$ cat src/rtl/multi_channel_delay_unit.sv
// ---------------------------------------------------------------------------
// multi_channel_delay_unit
//
// Purpose:
//   CHANNELS independent ready/valid lanes, each an elastic pipeline of DEPTH
//   stages. Unstalled, an item leaves exactly DEPTH cycles after it was
//   accepted; under backpressure the lane stalls and bubbles collapse, with
//   no drops or duplicates. MODE selects the input-to-lane routing at ingress:
//   straight (input i -> lane i) or reversed (input i -> lane CHANNELS-1-i).
//
// Ports:
//   CLK           clock, all state updates on the rising edge
//   RESET         synchronous, active-high reset
//   MODE          0 = straight routing, 1 = reversed routing
//   INPUT_data    CHANNELS*WIDTH, channel i in [i*WIDTH +: WIDTH]
//   INPUT_valid   per-channel valid
//   INPUT_ready   per-channel ready (forced low during RESET)
//   OUTPUT_data   CHANNELS*WIDTH, lane k in [k*WIDTH +: WIDTH]
//   OUTPUT_valid  per-lane valid
//   OUTPUT_ready  per-lane ready
//   COUNT         CHANNELS*CW, lane k occupancy in [k*CW +: CW]
//   IDLE          high when every lane is empty
// ---------------------------------------------------------------------------
module multi_channel_delay_unit #(
    parameter  int WIDTH    = 5,
    parameter  int CHANNELS = 2,
    parameter  int DEPTH    = 3,
    localparam int CW       = $clog2(DEPTH + 1)
) (
    input  logic                      CLK,
    input  logic                      RESET,
    input  logic                      MODE,
    input  logic [CHANNELS*WIDTH-1:0] INPUT_data,
    input  logic [CHANNELS-1:0]       INPUT_valid,
    output logic [CHANNELS-1:0]       INPUT_ready,
    output logic [CHANNELS*WIDTH-1:0] OUTPUT_data,
    output logic [CHANNELS-1:0]       OUTPUT_valid,
    input  logic [CHANNELS-1:0]       OUTPUT_ready,
    output logic [CHANNELS*CW-1:0]    COUNT,
    output logic                      IDLE
);

    logic [CHANNELS-1:0] w_stage0_rdy;
    logic [CHANNELS-1:0] w_lane_idle;

    for (genvar gk = 0; gk < CHANNELS; gk++) begin : g_lane
        // The routing is an involution, so the source feeding lane k under
        // reversed mode is the same index that input k would be sent to.
        localparam int SRC_REV = CHANNELS - 1 - gk;

        logic [DEPTH-1:0] r_valid;
        logic [WIDTH-1:0] r_data [DEPTH];
        logic [CW-1:0]    r_count;
        logic [DEPTH-1:0] w_rdy;
        logic             w_in_valid;
        logic [WIDTH-1:0] w_in_data;
        logic             w_accept;
        logic             w_drain;

        assign w_in_valid = MODE ? INPUT_valid[SRC_REV] : INPUT_valid[gk];
        assign w_in_data  = MODE ? INPUT_data[SRC_REV*WIDTH +: WIDTH]
                                 : INPUT_data[gk*WIDTH +: WIDTH];

        // ready(s) = OUTPUT_ready | ~valid(s) | ... | ~valid(DEPTH-1).
        // Unrolled as a running AND of the valids from the tail so the
        // chain never reads its own output.
        always_comb begin : p_ready
            logic w_tail_full;
            w_tail_full = 1'b1;
            w_rdy       = '0;
            for (int s = DEPTH - 1; s >= 0; s--) begin
                w_tail_full = w_tail_full & r_valid[s];
                w_rdy[s]    = OUTPUT_ready[gk] | ~w_tail_full;
            end
        end

        assign w_accept = w_in_valid & w_rdy[0];
        assign w_drain  = r_valid[DEPTH-1] & OUTPUT_ready[gk];

        always_ff @(posedge CLK) begin
            if (RESET) begin
                r_valid <= '0;
                for (int s = 0; s < DEPTH; s++) begin
                    r_data[s] <= '0;
                end
                r_count <= '0;
            end else begin
                if (w_rdy[0]) begin
                    r_valid[0] <= w_in_valid;
                    r_data[0]  <= w_in_data;
                end
                for (int s = 1; s < DEPTH; s++) begin
                    if (w_rdy[s]) begin
                        r_valid[s] <= r_valid[s-1];
                        r_data[s]  <= r_data[s-1];
                    end
                end
                if (w_accept && !w_drain) begin
                    r_count <= r_count + 1'b1;
                end else if (!w_accept && w_drain) begin
                    r_count <= r_count - 1'b1;
                end
            end
        end

        assign w_stage0_rdy[gk]              = w_rdy[0];
        assign w_lane_idle[gk]               = (r_count == '0);
        // Masked during RESET so the flush cycle presents no valid item.
        assign OUTPUT_valid[gk]              = r_valid[DEPTH-1] & ~RESET;
        assign OUTPUT_data[gk*WIDTH +: WIDTH] = r_data[DEPTH-1];
        assign COUNT[gk*CW +: CW]            = r_count;
    end

    for (genvar gi = 0; gi < CHANNELS; gi++) begin : g_ingress
        assign INPUT_ready[gi] = ~RESET &
                                 (MODE ? w_stage0_rdy[CHANNELS-1-gi] : w_stage0_rdy[gi]);
    end

    assign IDLE = &w_lane_idle;

endmodule
$ cat config.mk
export PLATFORM = asap7
export DESIGN_NAME = multi_channel_delay_unit
export DESIGN_NICKNAME = d
export VERILOG_FILES = /design/src/rtl/multi_channel_delay_unit.sv
export SDC_FILE = /design/constraint.sdc
export NUM_CORES = 1
export LEC_CHECK = 0
export ABC_AREA = 0
export BUFFER_PORTS_ARGS = -buffer_cell BUFx2_ASAP7_75t_R
export CORE_MARGIN = 1
export CORE_UTILIZATION = 56
export CORNER = TC
export DETAILED_ROUTE_END_ITERATION = 7
export PLACE_DENSITY = 0.9
export REMOVE_ABC_BUFFERS = 1
export SLEW_MARGIN = 20
export SYNTH_ARGS = -nofsm -noshare
export SYNTH_HDL_FRONTEND = slang
export SYNTH_SLANG_ARGS = --single-unit
$ cat constraint.sdc
# times in ps, capacitances in fF
create_clock -name CLK -period 230 [get_ports CLK]
set_input_delay 11.5 -clock CLK [delete_from_list [all_inputs] [get_ports CLK]]
set_output_delay 11.5 -clock CLK [all_outputs]
set_load 1 [all_outputs]
$ cat asap7_excerpts/config.mk
# From asap7/config.mk (excerpt)
# The design's config.mk overrides what is set with ?=.
export DONT_USE_CELLS          = *x1p*_ASAP7* *xp*_ASAP7*
export DONT_USE_CELLS          += SDF* ICG*
export PLACE_DENSITY ?= 0.60
export MIN_ROUTING_LAYER       ?= M2
export MIN_CLK_ROUTING_LAYER   ?= M4
export MAX_ROUTING_LAYER       ?= M7
$ cat asap7_excerpts/tech.lef
# From asap7/lef/asap7_tech_1x_201209.lef (excerpt)
LAYER M2
  TYPE ROUTING ;
  DIRECTION HORIZONTAL ;
  WIDTH 0.018 ;
  PITCH 0.045 0.036 ;
END M2
LAYER M3
  TYPE ROUTING ;
  DIRECTION VERTICAL ;
  PITCH 0.036 ;
  WIDTH 0.018 ;
END M3
LAYER M4
  TYPE ROUTING ;
  DIRECTION HORIZONTAL ;
  PITCH 0.048 ;
  WIDTH 0.024 ;
END M4
LAYER M5
  TYPE ROUTING ;
  DIRECTION VERTICAL ;
  PITCH 0.048 ;
  WIDTH 0.024 ;
END M5
LAYER M6
  TYPE ROUTING ;
  DIRECTION HORIZONTAL ;
  PITCH 0.064 ;
  WIDTH 0.032 ;
END M6
LAYER M7
  TYPE ROUTING ;
  DIRECTION VERTICAL ;
  PITCH 0.064 ;
  WIDTH 0.032 ;
  TYPE ROUTING ;
  DIRECTION VERTICAL ;
END M7
# From asap7/lef/asap7sc7p5t_28_R_1x_220121a.lef (excerpt)
SITE asap7sc7p5t
  CLASS CORE ;
  SIZE 0.054 BY 0.270 ;
END asap7sc7p5t
$ cat asap7_excerpts/setRC.tcl
# From asap7/setRC.tcl (excerpt)
# kohm/um and fF/um, for estimates until the routed wires are extracted.
set_layer_rc -layer M2 -resistance 4.62311E-02 -capacitance 1.84542E-01
set_layer_rc -layer M3 -resistance 3.63251E-02 -capacitance 1.53955E-01
set_layer_rc -layer M4 -resistance 2.03083E-02 -capacitance 1.89434E-01
set_layer_rc -layer M5 -resistance 1.93005E-02 -capacitance 1.71593E-01
set_layer_rc -layer M6 -resistance 1.18619E-02 -capacitance 1.76146E-01
set_layer_rc -layer M7 -resistance 1.25311E-02 -capacitance 1.47030E-01
set_wire_rc -signal -resistance 3.23151E-02 -capacitance 1.73323E-01
set_wire_rc -clock -resistance 5.13971E-02 -capacitance 1.44549E-01
$ cat asap7_excerpts/cells.lib
/* Excerpt of the cell library that the flow read, with its values unchanged. Cells: for some kinds
   of gate, the type with the most instances after synthesis of run 1. Some cells of the worst setup
   path after layout of run 1 are included. Delay tables are given for some arcs of that path, cut
   to the rows and columns near its slews and loads. Of an arc's conditions, only those that set its
   delay on the path are kept. Further tables are examples, with their first few index points only.
   All files have the units and conditions of the first. Other cells, attributes and tables are
   omitted. */
/* asap7/lib/NLDM/asap7sc7p5t_INVBUF_RVT_TT_nldm_220122.lib.gz */
library (asap7sc7p5t_INVBUF_RVT_TT_nldm_211120) {
  delay_model : table_lookup;
  capacitive_load_unit (1,ff);
  leakage_power_unit : "1pW";
  time_unit : "1ps";
  voltage_unit : "1V";
  nom_temperature : 25;
  nom_voltage : 0.7;
  operating_conditions (PVT_0P7V_25C) {
    process : 1;
    temperature : 25;
    voltage : 0.7;
  }
  lu_table_template (delay_template_7x7_x1) {
    variable_1 : input_net_transition;
    variable_2 : total_output_net_capacitance;
  }
  cell (BUFx2_ASAP7_75t_R) {
    area : 0.0729;
    leakage_power () {
      value : 136.426;
    }
    pin (Y) {
      direction : output;
      function : "A";
    }
    pin (A) {
      direction : input;
      capacitance : 0.534279;
    }
  }
  cell (BUFx3_ASAP7_75t_R) {
    area : 0.08748;
    pin (Y) {
      direction : output;
      function : "A";
      timing () {
        related_pin : "A";
        timing_sense : positive_unate;
        timing_type : combinational;
        cell_fall (delay_template_7x7_x1) {
          index_1 ("10, 20, 40");
          index_2 ("1.44, 2.88, 5.76");
          values ( \
            "18.3329, 20.5664, 24.3236", \
            "22.0225, 24.2364, 27.9728", \
            "28.2286, 30.5576, 34.4179" \
          );
        }
      }
    }
    pin (A) {
      direction : input;
      capacitance : 0.62959;
    }
  }
  cell (INVx1_ASAP7_75t_R) {
    area : 0.04374;
    leakage_power () {
      value : 51.1588;
    }
    pin (Y) {
      direction : output;
      function : "!A";
    }
    pin (A) {
      direction : input;
      capacitance : 0.619928;
    }
  }
}
/* asap7/lib/NLDM/asap7sc7p5t_OA_RVT_TT_nldm_211120.lib.gz */
library (asap7sc7p5t_OA_RVT_TT_nldm_211120) {
  lu_table_template (delay_template_7x7_x1) {
    variable_1 : input_net_transition;
    variable_2 : total_output_net_capacitance;
  }
  cell (OA211x2_ASAP7_75t_R) {
    area : 0.11664;
    pin (Y) {
      direction : output;
      function : "(A1 * B * C) + (A2 * B * C)";
      timing () {
        related_pin : "C";
        timing_sense : positive_unate;
        timing_type : combinational;
        when : "(A1 * A2 * B)";
        cell_fall (delay_template_7x7_x1) {
          index_1 ("10, 20");
          index_2 ("1.44, 2.88, 5.76");
          values ( \
            "38.6479, 42.7264, 49.1665", \
            "42.104, 46.1781, 52.5883" \
          );
        }
      }
    }
    pin (A1) {
      direction : input;
      capacitance : 0.488092;
    }
    pin (A2) {
      direction : input;
      capacitance : 0.516908;
    }
    pin (B) {
      direction : input;
      capacitance : 0.393812;
    }
    pin (C) {
      direction : input;
      capacitance : 0.404454;
    }
  }
  cell (OAI22x1_ASAP7_75t_R) {
    area : 0.1458;
    leakage_power () {
      value : 175.944;
    }
    pin (Y) {
      direction : output;
      function : "(!A1 * !A2) + (!B1 * !B2)";
    }
    pin (A1) {
      direction : input;
      capacitance : 1.07027;
    }
    pin (A2) {
      direction : input;
      capacitance : 1.2082;
    }
    pin (B1) {
      direction : input;
      capacitance : 0.978748;
    }
    pin (B2) {
      direction : input;
      capacitance : 1.12179;
    }
  }
}
/* asap7/lib/NLDM/asap7sc7p5t_SEQ_RVT_TT_nldm_220123.lib */
library (asap7sc7p5t_SEQ_RVT_TT_nldm_220123) {
  lu_table_template (delay_template_7x7) {
    variable_1 : input_net_transition;
    variable_2 : total_output_net_capacitance;
  }
  power_lut_template (passive_power_template_7x1) {
    variable_1 : input_transition_time;
  }
  cell (DFFHQNx1_ASAP7_75t_R) {
    area : 0.2916;
    leakage_power () {
      value : 229.737;
    }
    pin (QN) {
      direction : output;
      function : "IQN";
      timing () {
        related_pin : "CLK";
        timing_sense : non_unate;
        timing_type : rising_edge;
        cell_fall (delay_template_7x7) {
          index_1 ("20, 40");
          index_2 ("0.72, 1.44, 2.88");
          values ( \
            "50.4067, 55.6394, 63.9543", \
            "56.0443, 61.2689, 69.5821" \
          );
        }
      }
    }
    pin (CLK) {
      direction : input;
      capacitance : 0.474736;
      internal_power () {
        when : "(!D * !QN)";
        fall_power (passive_power_template_7x1) {
          index_1 ("5, 10");
          values ( \
            "0.573837, 0.570405" \
          );
        }
      }
    }
    pin (D) {
      direction : input;
      capacitance : 0.558822;
    }
    ff (IQN,IQNN) {
      clocked_on : "CLK";
      next_state : "!D";
    }
  }
}
/* asap7/lib/NLDM/asap7sc7p5t_SIMPLE_RVT_TT_nldm_211120.lib.gz */
library (asap7sc7p5t_SIMPLE_RVT_TT_nldm_211120) {
  lu_table_template (delay_template_7x7_x1) {
    variable_1 : input_net_transition;
    variable_2 : total_output_net_capacitance;
  }
  cell (NAND2x1_ASAP7_75t_R) {
    area : 0.08748;
    leakage_power () {
      value : 91.2355;
    }
    pin (Y) {
      direction : output;
      function : "(!A) + (!B)";
    }
    pin (A) {
      direction : input;
      capacitance : 0.990183;
    }
    pin (B) {
      direction : input;
      capacitance : 0.990331;
    }
  }
  cell (OR3x1_ASAP7_75t_R) {
    area : 0.08748;
    pin (Y) {
      direction : output;
      function : "(A) + (B) + (C)";
      timing () {
        related_pin : "C";
        timing_sense : positive_unate;
        timing_type : combinational;
        cell_fall (delay_template_7x7_x1) {
          index_1 ("10, 20, 40");
          index_2 ("0.72, 1.44");
          values ( \
            "29.074, 32.6708", \
            "31.1625, 34.7543", \
            "34.8504, 38.4776" \
          );
        }
      }
    }
    pin (A) {
      direction : input;
      capacitance : 0.591509;
    }
    pin (B) {
      direction : input;
      capacitance : 0.553062;
    }
    pin (C) {
      direction : input;
      capacitance : 0.553348;
    }
  }
}
-- Use of the excerpt's cells after synthesis of run 1
- instances and area (cell type ; number ; area (µm²)):
    DFFHQNx1 ; 40 ; 11.664
    OAI22x1 ; 25 ; 3.645
    INVx1 ; 22 ; 0.962
    NAND2x1 ; 21 ; 1.837
    BUFx2 ; 20 ; 1.458
    OR3x1 ; 9 ; 0.787
    OA211x2 ; 7 ; 0.816
    types not in the excerpt (18) ; 52 ; 5.336
    all cells ; 196 ; 26.506

-- Worst setup path after layout of run 1, arc by arc
With extracted wires. A load is pins plus wire; the timer also models wire resistance, so a delay can differ from the table's value at that load.
- path kind: flip-flop to output port
- launch clock arrival: 51.8 ps
- arcs (cell type ; arc ; transitions ; wire delay to the input (ps) ; input slew (ps) ; load (fF) ; arc delay (ps) ; arrival at the output (ps)):
    DFFHQNx1 ; CLK -> QN ; rise -> fall ; 0.0 ; 34.0 ; 1.57 ; 60.3 ; 112.0
    OR3x2 ; B -> Y ; fall -> fall ; 0.2 ; 26.1 ; 2.72 ; 42.8 ; 155.0
    OR3x1 ; C -> Y ; fall -> fall ; 0.3 ; 19.2 ; 0.81 ; 31.4 ; 186.8
    OA211x2 ; C -> Y ; fall -> fall ; 0.1 ; 13.3 ; 0.90 ; 38.2 ; 225.1
    BUFx3 ; A -> Y ; fall -> fall ; 0.1 ; 14.1 ; 1.47 ; 19.8 ; 245.1
- data arrival time: 245.3 ps
- data required time: 218.5 ps
- setup slack: -26.8 ps

==> results of run 1 <==
[worst paths after layout]
check / slack (ps) / to / cells past startpoint
worst max-delay path: -27 / INPUT_ready[0] / 4
worst min-delay path: 6 / g_lane[1].r_valid[1] / 3
worst max register to register: 7 / g_lane[0].r_count[1] / 6
worst min register to register: 50 / g_lane[1].r_data[0][9] / 1
[synthesized netlist by cell type, types with 2 or more instances]
library cell	count
AND2x2	4
AND4x1	3
AO21x1	4
AOI21x1	7
BUFx2	20
DFFHQNx1	40
INVx1	22
INVx2	2
NAND2x1	21
NOR2x1	4
OA211x2	7
OA21x2	13
OAI22x1	25
OR2x2	5
OR3x1	9
[per-stage QoR]
stage	instance area (um^2)	hold slack (ps)	setup TNS (ps)	power (mW)	cells
6_report	31.83	6.343	-49.87	0.3930	296
5_1_grt	31.83	3.228	-68.08	0.4036	296
4_1_cts	31.83	4.292	-82.54	0.3944	296
3_5_place_dp	29.41	52.06	0	0.2951	265
3_3_place_gp	29.41	50.85	0	0.2941	265
2_1_floorplan	25.05	6.209	0	0.2742	176
[power by group]
group	internal (mW)	total (mW)	switching, mW
sequential	0.217	0.227	0.00966
combinational	0.0348	0.0661	0.0313
clock	0.0385	0.100	0.0617
total	0.290	0.393	0.103
[cell families (layout without fill, tap and decap cells)]
kind of cell / Yosys count / in the layout / synth area share [%]
AO/OA/AOI/OAI: 60 / 60 / 28.27
buffers and inverters: 44 / 94 / 9.571
flip-flops: 40 / 40 / 44.00
AND/OR/NAND/NOR: 52 / 52 / 18.15
[routing by layer]
| metal | vias up | share of wire, % | global-route usage, % |
|---|---|---|---|
| M1 | 757 | - | - |
| M6 | 0 | 0 | 0 |
| M5 | 0 | 3.7 | 2.713 |
| M3 | 84 | 49 | 14.61 |
| M2 | 963 | 37 | 15.08 |
| M7 | - | 0 | 0 |
| M4 | 20 | 9.7 | 3.700 |
[worst min-delay path: cells and delay by family]
kind            cells  cell delay, ps
buf+inv             2              48
compound gates      1              14
[area by class of cell]
type	instances	area [um^2]	share of cell area, %
well taps	50	1.458	4.581
clock buffers	8	0.6269	1.970
inverters	24	1.079	3.390
repair buffers	62	4.680	14.70
multi-input cells	112	12.32	38.71
flip-flops and latches	40	11.66	36.65
[sequential cells by signal, summed over array words and instances, names as in the netlist]
name            flops
g_lane.r_valid      6
g_lane.r_count      4
g_lane.r_data      30
[repair_timing]
item	in CTS	in global routing
setup endpoints to repair	2	9
setup buffers	5	1
hold endpoints to repair	15	0
hold buffers	18	0
gates resized for setup	3	0
pin swaps	3	5
==> reports/results.tsv, run 1 <==
metric	value	unit
post-synth top area share	44.00	%
Slew Limit Fails	0	
max incr delay on CP	60	ps
GRT Util Overall	7.390	%
largest net degree at the start of global routing	18	
Buffers on Ports	35	
CP Launch Point	g_lane[0].r_valid[1]	
Hold Crit Start	RESET	
Pleak	26.71	nW
routability cong.	0.5119	
worst vdd rail ir drop	0.002903	V
Slowest cell on crit path	DFFHQNx1	
WP buf/inv	1	
DR WL M4	42	um
starting density of the core	57.71	%
final critical-path required period	256.8	ps
Yosys cell types	25	
DRC Markers	0	
CP Capture Type	primary output	
total gr overflow	0	
first-pass GRT wire length	739	um
fraction of layout instances using a drive strength above 1	43.09	%
detailed placement HPWL	329.3	um
Finished Core Util	69.30	%
fmax	3895	MHz
crit-path leading delay family	simple AND/OR/NAND/NOR gates	
fillers	219	
Vias	1824	
Post-Place Setup Slack	11.79	ps
fin crit share	111.6	%
CP Cell Sequence	OR3x2 > OR3x1 > OA211x2 > BUFx3	
sequential element share of the synthesized area	44.00	%
failing checks	setup timing	
most frequent cells in the layout	BUFx2, DFFHQNx1, OAI22x1	
core box area	45.93	um^2
n_diodes	0	
Longest Clk Path Bufs	2	
kind of critical path	flop to primary output	
ANT nets after route	0	
Die Width	8.879	um
Syn-to-layout area delta	20.08	%
synthesized area	26.51	um^2
I/O pin count	36	
main area contributors after synthesis	DFFHQNx1, OAI22x1, NAND2x1	
routed wire length	434	um
CTS tree	built	
Final WS setup	-26.76	ps
Synth Register Bits	40	
Die Ht	8.879	um
status	finished, violations left	
asr flop ratio synth	0	%
Final Hold Viols	0	
Final setup viols	2	
drt pass-1 iters	2	
die area	78.84	um^2
nets@finish	262	
FF-to-FF Start	g_lane[0].r_valid[1]	
total CTS buffers	5	
clock sinks	40	
Max FO, Critical Path	3	
RSZ-0062 raised after global routing	yes	
Vias/cell	6.162	
Req. time, crit path	219	ps
Avg Cell Area, Syn	0.1352	um^2
CTS Root Cell	BUFx2	
Setup Skew	5.007	ps
Synth Warn #	1	
worst skew pair latency	52	ps
Slew @ Worst Pin	79.00	ps
most area-hungry cell type in the Yosys netlist	DFFHQNx1	
Power Dens Cells	12350	nW/um^2
Reg clk slew, reported paths	35	ps
CP startpoint kind	flop	
relative slew slack	75.31	%
M2 WL	161	um
Min-Delay Path Class	primary input to flop	
cell count after synthesis	196	
H-tree Lvls	2	
number of cell rows	25	
detailed-route wire length per cell	1.466	um
vias in the first global route	1724	
Max-Cap Viols	0	
commonest non-fill, non-tap cell in the layout	BUFx2	
Worst Path Arrival	245	ps
Main synth FF type	DFFHQNx1	
M3 Wirelength	213	um
detailed router's first-iteration violation count	35	
No activity file was read; power rests on OpenSTA's default activity.
==> run 2, diff against run 1 <==
CORE_UTILIZATION = 60   (was 56)
PLACE_DENSITY = 0.95   (was 0.9)
clock period = 304 ps   (was 230 ps; I/O delays follow)
==> run 2 against run 1 <==
The run now ends clean. Sequential share of layout area up 1.1 points. Register-to-register slack better by 68 ps. Clock power down 24%. Cell count down 3.7%. Non-clock buffer count down 9. Power down 25%. Combinational power down 28%. Largest power group unchanged. Highest routed layer unchanged.
==> reports/results.tsv, run 2 (same netlist as run 1, synthesis figures left out) <==
metric	value	unit	change
n_diodes	0		unchanged
Req. time, crit path	289	ps	+70 ps
R2R Path End	g_lane[0].r_count[1]		
uppermost layer routed	M5		
Final setup viols	0		-2
Power Dens Cells	9566	nW/um^2	-23%
Slew Limit Fails	0		unchanged
Die Ht	8.646	um	-2.6%
DR WL M4	44	um	+4.8%
Reg clk slew, reported paths	34	ps	about the same
FF-to-FF path depth	5		-1
Slew @ Worst Pin	76.51	ps	-2.487 ps
max incr delay on CP	69	ps	+9 ps
CP Cell Sequence	OR3x1 > OR2x2 > OA211x2 > BUFx2		
Vias	1784		-2.2%
worst skew pair latency	53	ps	about the same
Top reg by flops	g_lane.r_data		
Worst Hold End	g_lane[1].r_valid[2]		
Buffers on Ports	35		unchanged
commonest non-fill, non-tap cell in the layout	BUFx2		
Largest regs	g_lane.r_data: 30 flops, g_lane.r_valid: 6 flops, g_lane.r_count: 4 flops		
clock sinks	40		unchanged
FF-to-FF Start	g_lane[0].r_valid[2]		
relative slew slack	76.09	%	+0.78 points
Pleak	25.05	nW	-6.2%
Post-CTS Setup Inserts	0		-5
Post-Route Setup TNS	0	ps	+49.87 ps
CTS Root Cell	BUFx2		
fraction of layout instances using a drive strength above 1	40.51	%	-2.6 points
Slowest cell on crit path	DFFHQNx1		
Hold Crit Start	OUTPUT_ready[1]		
detailed router's first-iteration violation count	41		+17%
fin crit share	93.94	%	
fmax	3502	MHz	
Final Hold Viols	0		unchanged
Vias/cell	6.260		+1.6%
vias in the first global route	1729		+0.29%
H-tree Lvls	2		unchanged
Worst Path Arrival	270	ps	+25 ps
M2 WL	161	um	unchanged
core box area	42.69	um^2	-7.0%
Tot Pwr	296.0	uW	-25%
fillers	202		-7.8%
detailed-route wire length per cell	1.470	um	+0.27%
total CTS buffers	5		unchanged
DRC Markers	0		unchanged
most frequent cells in the layout	BUFx2, DFFHQNx1, OAI22x1		
CP Capture Type	primary output		
routed wire length	419	um	-3.5%
kind of critical path	flop to primary output		
max reg flops	30		unchanged
I/O pin count	36		unchanged
detailed placement HPWL	316.5	um	-3.9%
Die Width	8.646	um	-2.6%
Setup Skew	4.778	ps	-0.2291 ps
routability cong.	0.5160		+0.80%
nets@finish	253		-3.4%
Min-Delay Path Class	primary input to flop		
starting density of the core	62.09	%	+4.4 points
drt pass-1 iters	3		+1
ANT nets after route	0		unchanged
CP startpoint kind	flop		
die area	74.75	um^2	-5.2%
first-pass GRT wire length	744	um	+0.68%
Max FO, Critical Path	7		+4
CTS tree	built		
M3 Wirelength	199	um	-6.6%
hold path cells	3		unchanged
status	finished, final reports clean		
Longest Clk Path Bufs	2		unchanged
final critical-path required period	285.6	ps	
RSZ-0062 raised after global routing	no		
worst vdd rail ir drop	0.001841	V	-37%
largest net degree at the start of global routing	18		unchanged
GRT Util Overall	7.536	%	+0.15 points
total gr overflow	0		unchanged
FF-to-FF setup slack	75	ps	+68 ps
Syn-to-layout area delta	16.72	%	
number of cell rows	24		-4.0%
Max-Cap Viols	0		unchanged
-- run 2: worst max-delay path: cells and delay by family (launching register included) --
kind | cells | cell delay, ps
and+or+nand+nor | 2 | 92
DFF | 1 | 69
buffers and inverters | 1 | 21
AOI/OAI and AO/OA | 1 | 33
-- run 2: what timing repair did --
action | 4_1_cts | 5_1_grt
endpoints found under the hold margin | 15 | 1
hold buffers | 17 | 1
gates resized for setup | 0 | 0
-- run 2: how the worst max path moves through the flow --
stage                              start              endpoint  slack [ps]  cells after the start
global route        g_lane[1].r_valid[2]        INPUT_ready[0]           7                      4
global placement                    MODE  g_lane[1].r_count[1]          71                      6
finish              g_lane[1].r_valid[2]        INPUT_ready[0]          18                      4
detailed placement                  MODE  g_lane[1].r_count[1]          67                      6
floorplan           g_lane[0].r_valid[2]  g_lane[0].r_count[1]          84                      5
CTS                 g_lane[1].r_valid[2]        INPUT_ready[0]          17                      4
-- run 2: metrics by stage --
stage | setup WS (ps) | instance area, um^2 | cells | utilization, % | hold slack, ps
global placement | 70.87 | 29.00 | 259 | 67.93 | 51.18
finish | 18.41 | 30.94 | 285 | 72.47 | 1.213
detailed placement | 67.22 | 29.00 | 259 | 67.93 | 51.98
global route | 7.387 | 30.94 | 285 | 72.47 | 1.893
CTS | 17.01 | 30.87 | 284 | 72.30 | 0.2321
floorplan | 84.35 | 25.05 | 176 | - | 9.909
-- run 2: final cells by class --
| class | count | area, um^2 | share of cell area, % |
|---|---|---|---|
| multi-input cells | 112 | 12.31 | 39.77 |
| flip-flops and latches | 40 | 11.66 | 37.70 |
| repair buffers | 53 | 3.864 | 12.49 |
| well taps | 48 | 1.400 | 4.524 |
| inverters | 24 | 1.079 | 3.487 |
| clock buffers | 8 | 0.6269 | 2.026 |
-- run 2: report_power, final --
group,switching (mW),internal (mW)
clock,0.0473,0.0291
sequential,0.00758,0.164
combinational,0.0229,0.0249
total,0.0778,0.218
-- run 2: per-layer routing --
metal	up-vias	global-route usage [%]
M3	82	14.39
M6	0	0
M1	739	-
M7	-	0
M4	17	3.974
M2	946	15.76
M5	0	2.794
==> run 3, diff against run 2 <==
CORE_UTILIZATION = 48   (was 60)
PLACE_DENSITY = 0.8   (was 0.95)
RECOVER_POWER = 100   (was not set)
==> run 3 against run 2 <==
Clock power rose by 11%. Die area rose by 19%. Sequential share of layout area fell by 0.39 points. Power rose by 2.9%. Largest cell class unchanged.
==> reports/results.tsv, run 3 (same netlist as run 1, synthesis figures left out) <==
metric	value	unit	change
CP startpoint kind	flop		
Buffers on Ports	35		unchanged
Syn-to-layout area delta	17.93	%	
core box area	53.93	um^2	+26%
Power Dens Cells	9740	nW/um^2	+1.8%
fin crit share	95.21	%	+1.3 points
DR WL M4	40	um	-9.1%
worst vdd rail ir drop	0.002361	V	+28%
kind of critical path	flop to primary output		
largest net degree at the start of global routing	18		unchanged
M2 WL	163	um	+1.2%
clock network fraction of total power	27.8	%	+2.0 points
ANT nets after route	0		unchanged
Slew @ Worst Pin	79.42	ps	+2.905 ps
Comb power frac	15.9	%	-0.3 points
n_diodes	0		unchanged
Top reg by flops	g_lane.r_data		
commonest non-fill, non-tap cell in the layout	BUFx2		
Finished Core Util	57.96	%	-15 points
status	finished, final reports clean		
CTS tree	built		
CP Capture Type	primary output		
Final WS setup	14.56	ps	-3.848 ps
final critical-path required period	289.4	ps	+3.848 ps
Vias	1808		+1.3%
Worst Path Arrival	274	ps	+4 ps
fmax	3455	MHz	-1.3%
Tot Pwr	304.5	uW	+2.9%
fraction of layout instances using a drive strength above 1	40.34	%	-0.17 points
CTS Root Cell	BUFx2		
Post-Place Setup Slack	66.27	ps	-0.9425 ps
Final Hold Viols	0		unchanged
GRT Util Overall	6.495	%	-1.0 points
die area	88.94	um^2	+19%
DRC Markers	0		unchanged
Post-Route Setup TNS	0	ps	unchanged
RSZ-0062 raised after global routing	no		
FF-to-FF Start	g_lane[0].r_valid[2]		
Min-Delay Path Class	primary input to flop		
drt pass-1 iters	4		+1
routed wire length	434	um	+3.6%
detailed placement HPWL	324.6	um	+2.6%
total gr overflow	0		unchanged
vias in the first global route	1728		-0.058%
total CTS buffers	5		unchanged
Longest Clk Path Bufs	2		unchanged
Reg clk slew, reported paths	38	ps	+4 ps
I/O pin count	36		unchanged
Req. time, crit path	289	ps	about the same
CP Launch Point	g_lane[0].r_valid[2]		
sequential share of power	56.4	%	-1.6 points
first-pass GRT wire length	735	um	-1.2%
Die Width	9.431	um	+9.1%
Pleak	25.22	nW	+0.70%
Max FO, Critical Path	7		unchanged
worst hold slack	9.671	ps	+8.458 ps
starting density of the core	49.15	%	-13 points
Hold Crit Start	RESET		
H-tree Lvls	2		unchanged
Setup Skew	6.258	ps	+1.480 ps
switching share of power	26.32	%	+0.051 points
Final setup viols	0		unchanged
worst skew pair latency	54	ps	about the same
detailed-route wire length per cell	1.486	um	+1.1%
Psw	80.14	uW	+3.1%
internal cell power	224.3	uW	+2.8%
Largest regs	g_lane.r_data: 30 flops, g_lane.r_valid: 6 flops, g_lane.r_count: 4 flops		
nets@finish	254		+0.40%
Slew Limit Fails	0		unchanged
max reg flops	30		unchanged
relative slew slack	75.18	%	-0.91 points
M3 Wirelength	214	um	+7.5%
Max-Cap Viols	0		unchanged
routability cong.	0.5043		-2.3%
Die Ht	9.431	um	+9.1%
detailed router's first-iteration violation count	30		-27%
Vias/cell	6.192		-1.1%
clock sinks	40		unchanged
number of cell rows	27		+13%
most frequent cells in the layout	BUFx2, DFFHQNx1, OAI22x1		
==> run 3: cell count changes in the layout (fill, tap and decap cells not counted) <==
cell    change
BUFx10      +1
BUFx4f      -1
INVx3       +1
OR3x1       +1
OR3x2       -1
==> run 3: path summary, 6_finish.rpt <==
| kind | end | slack (ps) | cells past startpoint |
|---|---|---|---|
| setup / recovery | INPUT_ready[1] | 15 | 4 |
| hold / removal | g_lane[1].r_valid[1] | 10 | 3 |
| setup reg to reg | g_lane[0].r_count[1] | 69 | 5 |
| hold reg to reg | g_lane[1].r_data[0][7] | 49 | 1 |
==> run 3: power by group through the flow <==
stage | clock, mW | combinational (mW) | sequential (mW)
floorplan | 0 | 0.0299 | 0.178
global placement | 0 | 0.0431 | 0.178
detailed placement | 0 | 0.0436 | 0.179
CTS | 0.0858 | 0.0483 | 0.172
global route | 0.0902 | 0.0507 | 0.172
finish | 0.0846 | 0.0483 | 0.172
==> run 3: what timing repair did <==
action,CTS,global route
hold buffers,19,0
gates resized for setup,0,0
hold endpoints to repair,15,0
setup buffers,0,0
==> run 3: critical path, stage by stage (launching register included) <==
cell,delay (ps)
DFFHQNx1,72
OR3x1,57
OR2x6,38
OA211x2,32
BUFx2,21
==> run 3: metrics by stage <==
step | instances | cell area (um^2)
after floorplan | 176 | 25.05
after global placement | 265 | 29.17
after detailed placement | 265 | 29.17
after CTS | 292 | 31.27
after global routing | 292 | 31.26
final | 292 | 31.26
==> run 3: layout make-up <==
type / count / area [um^2]
clock inverters: 1 / 0.07290
flip-flops and latches: 40 / 11.66
repair buffers: 54 / 3.937
multi-input cells: 112 / 12.29
well taps: 54 / 1.575
clock buffers: 7 / 0.6415
fillers: 285 / 22.67
inverters: 24 / 1.079
==> run 3: metal layers <==
| layer | vias to the layer above | global-route usage, % | part of all wire [%] |
|---|---|---|---|
| M1 | 741 | - | - |
| M2 | 962 | 13.60 | 38 |
| M3 | 83 | 12.70 | 49 |
| M4 | 22 | 2.608 | 9.2 |
| M5 | 0 | 2.775 | 3.7 |
| M6 | 0 | 0 | 0 |
| M7 | - | 0 | 0 |
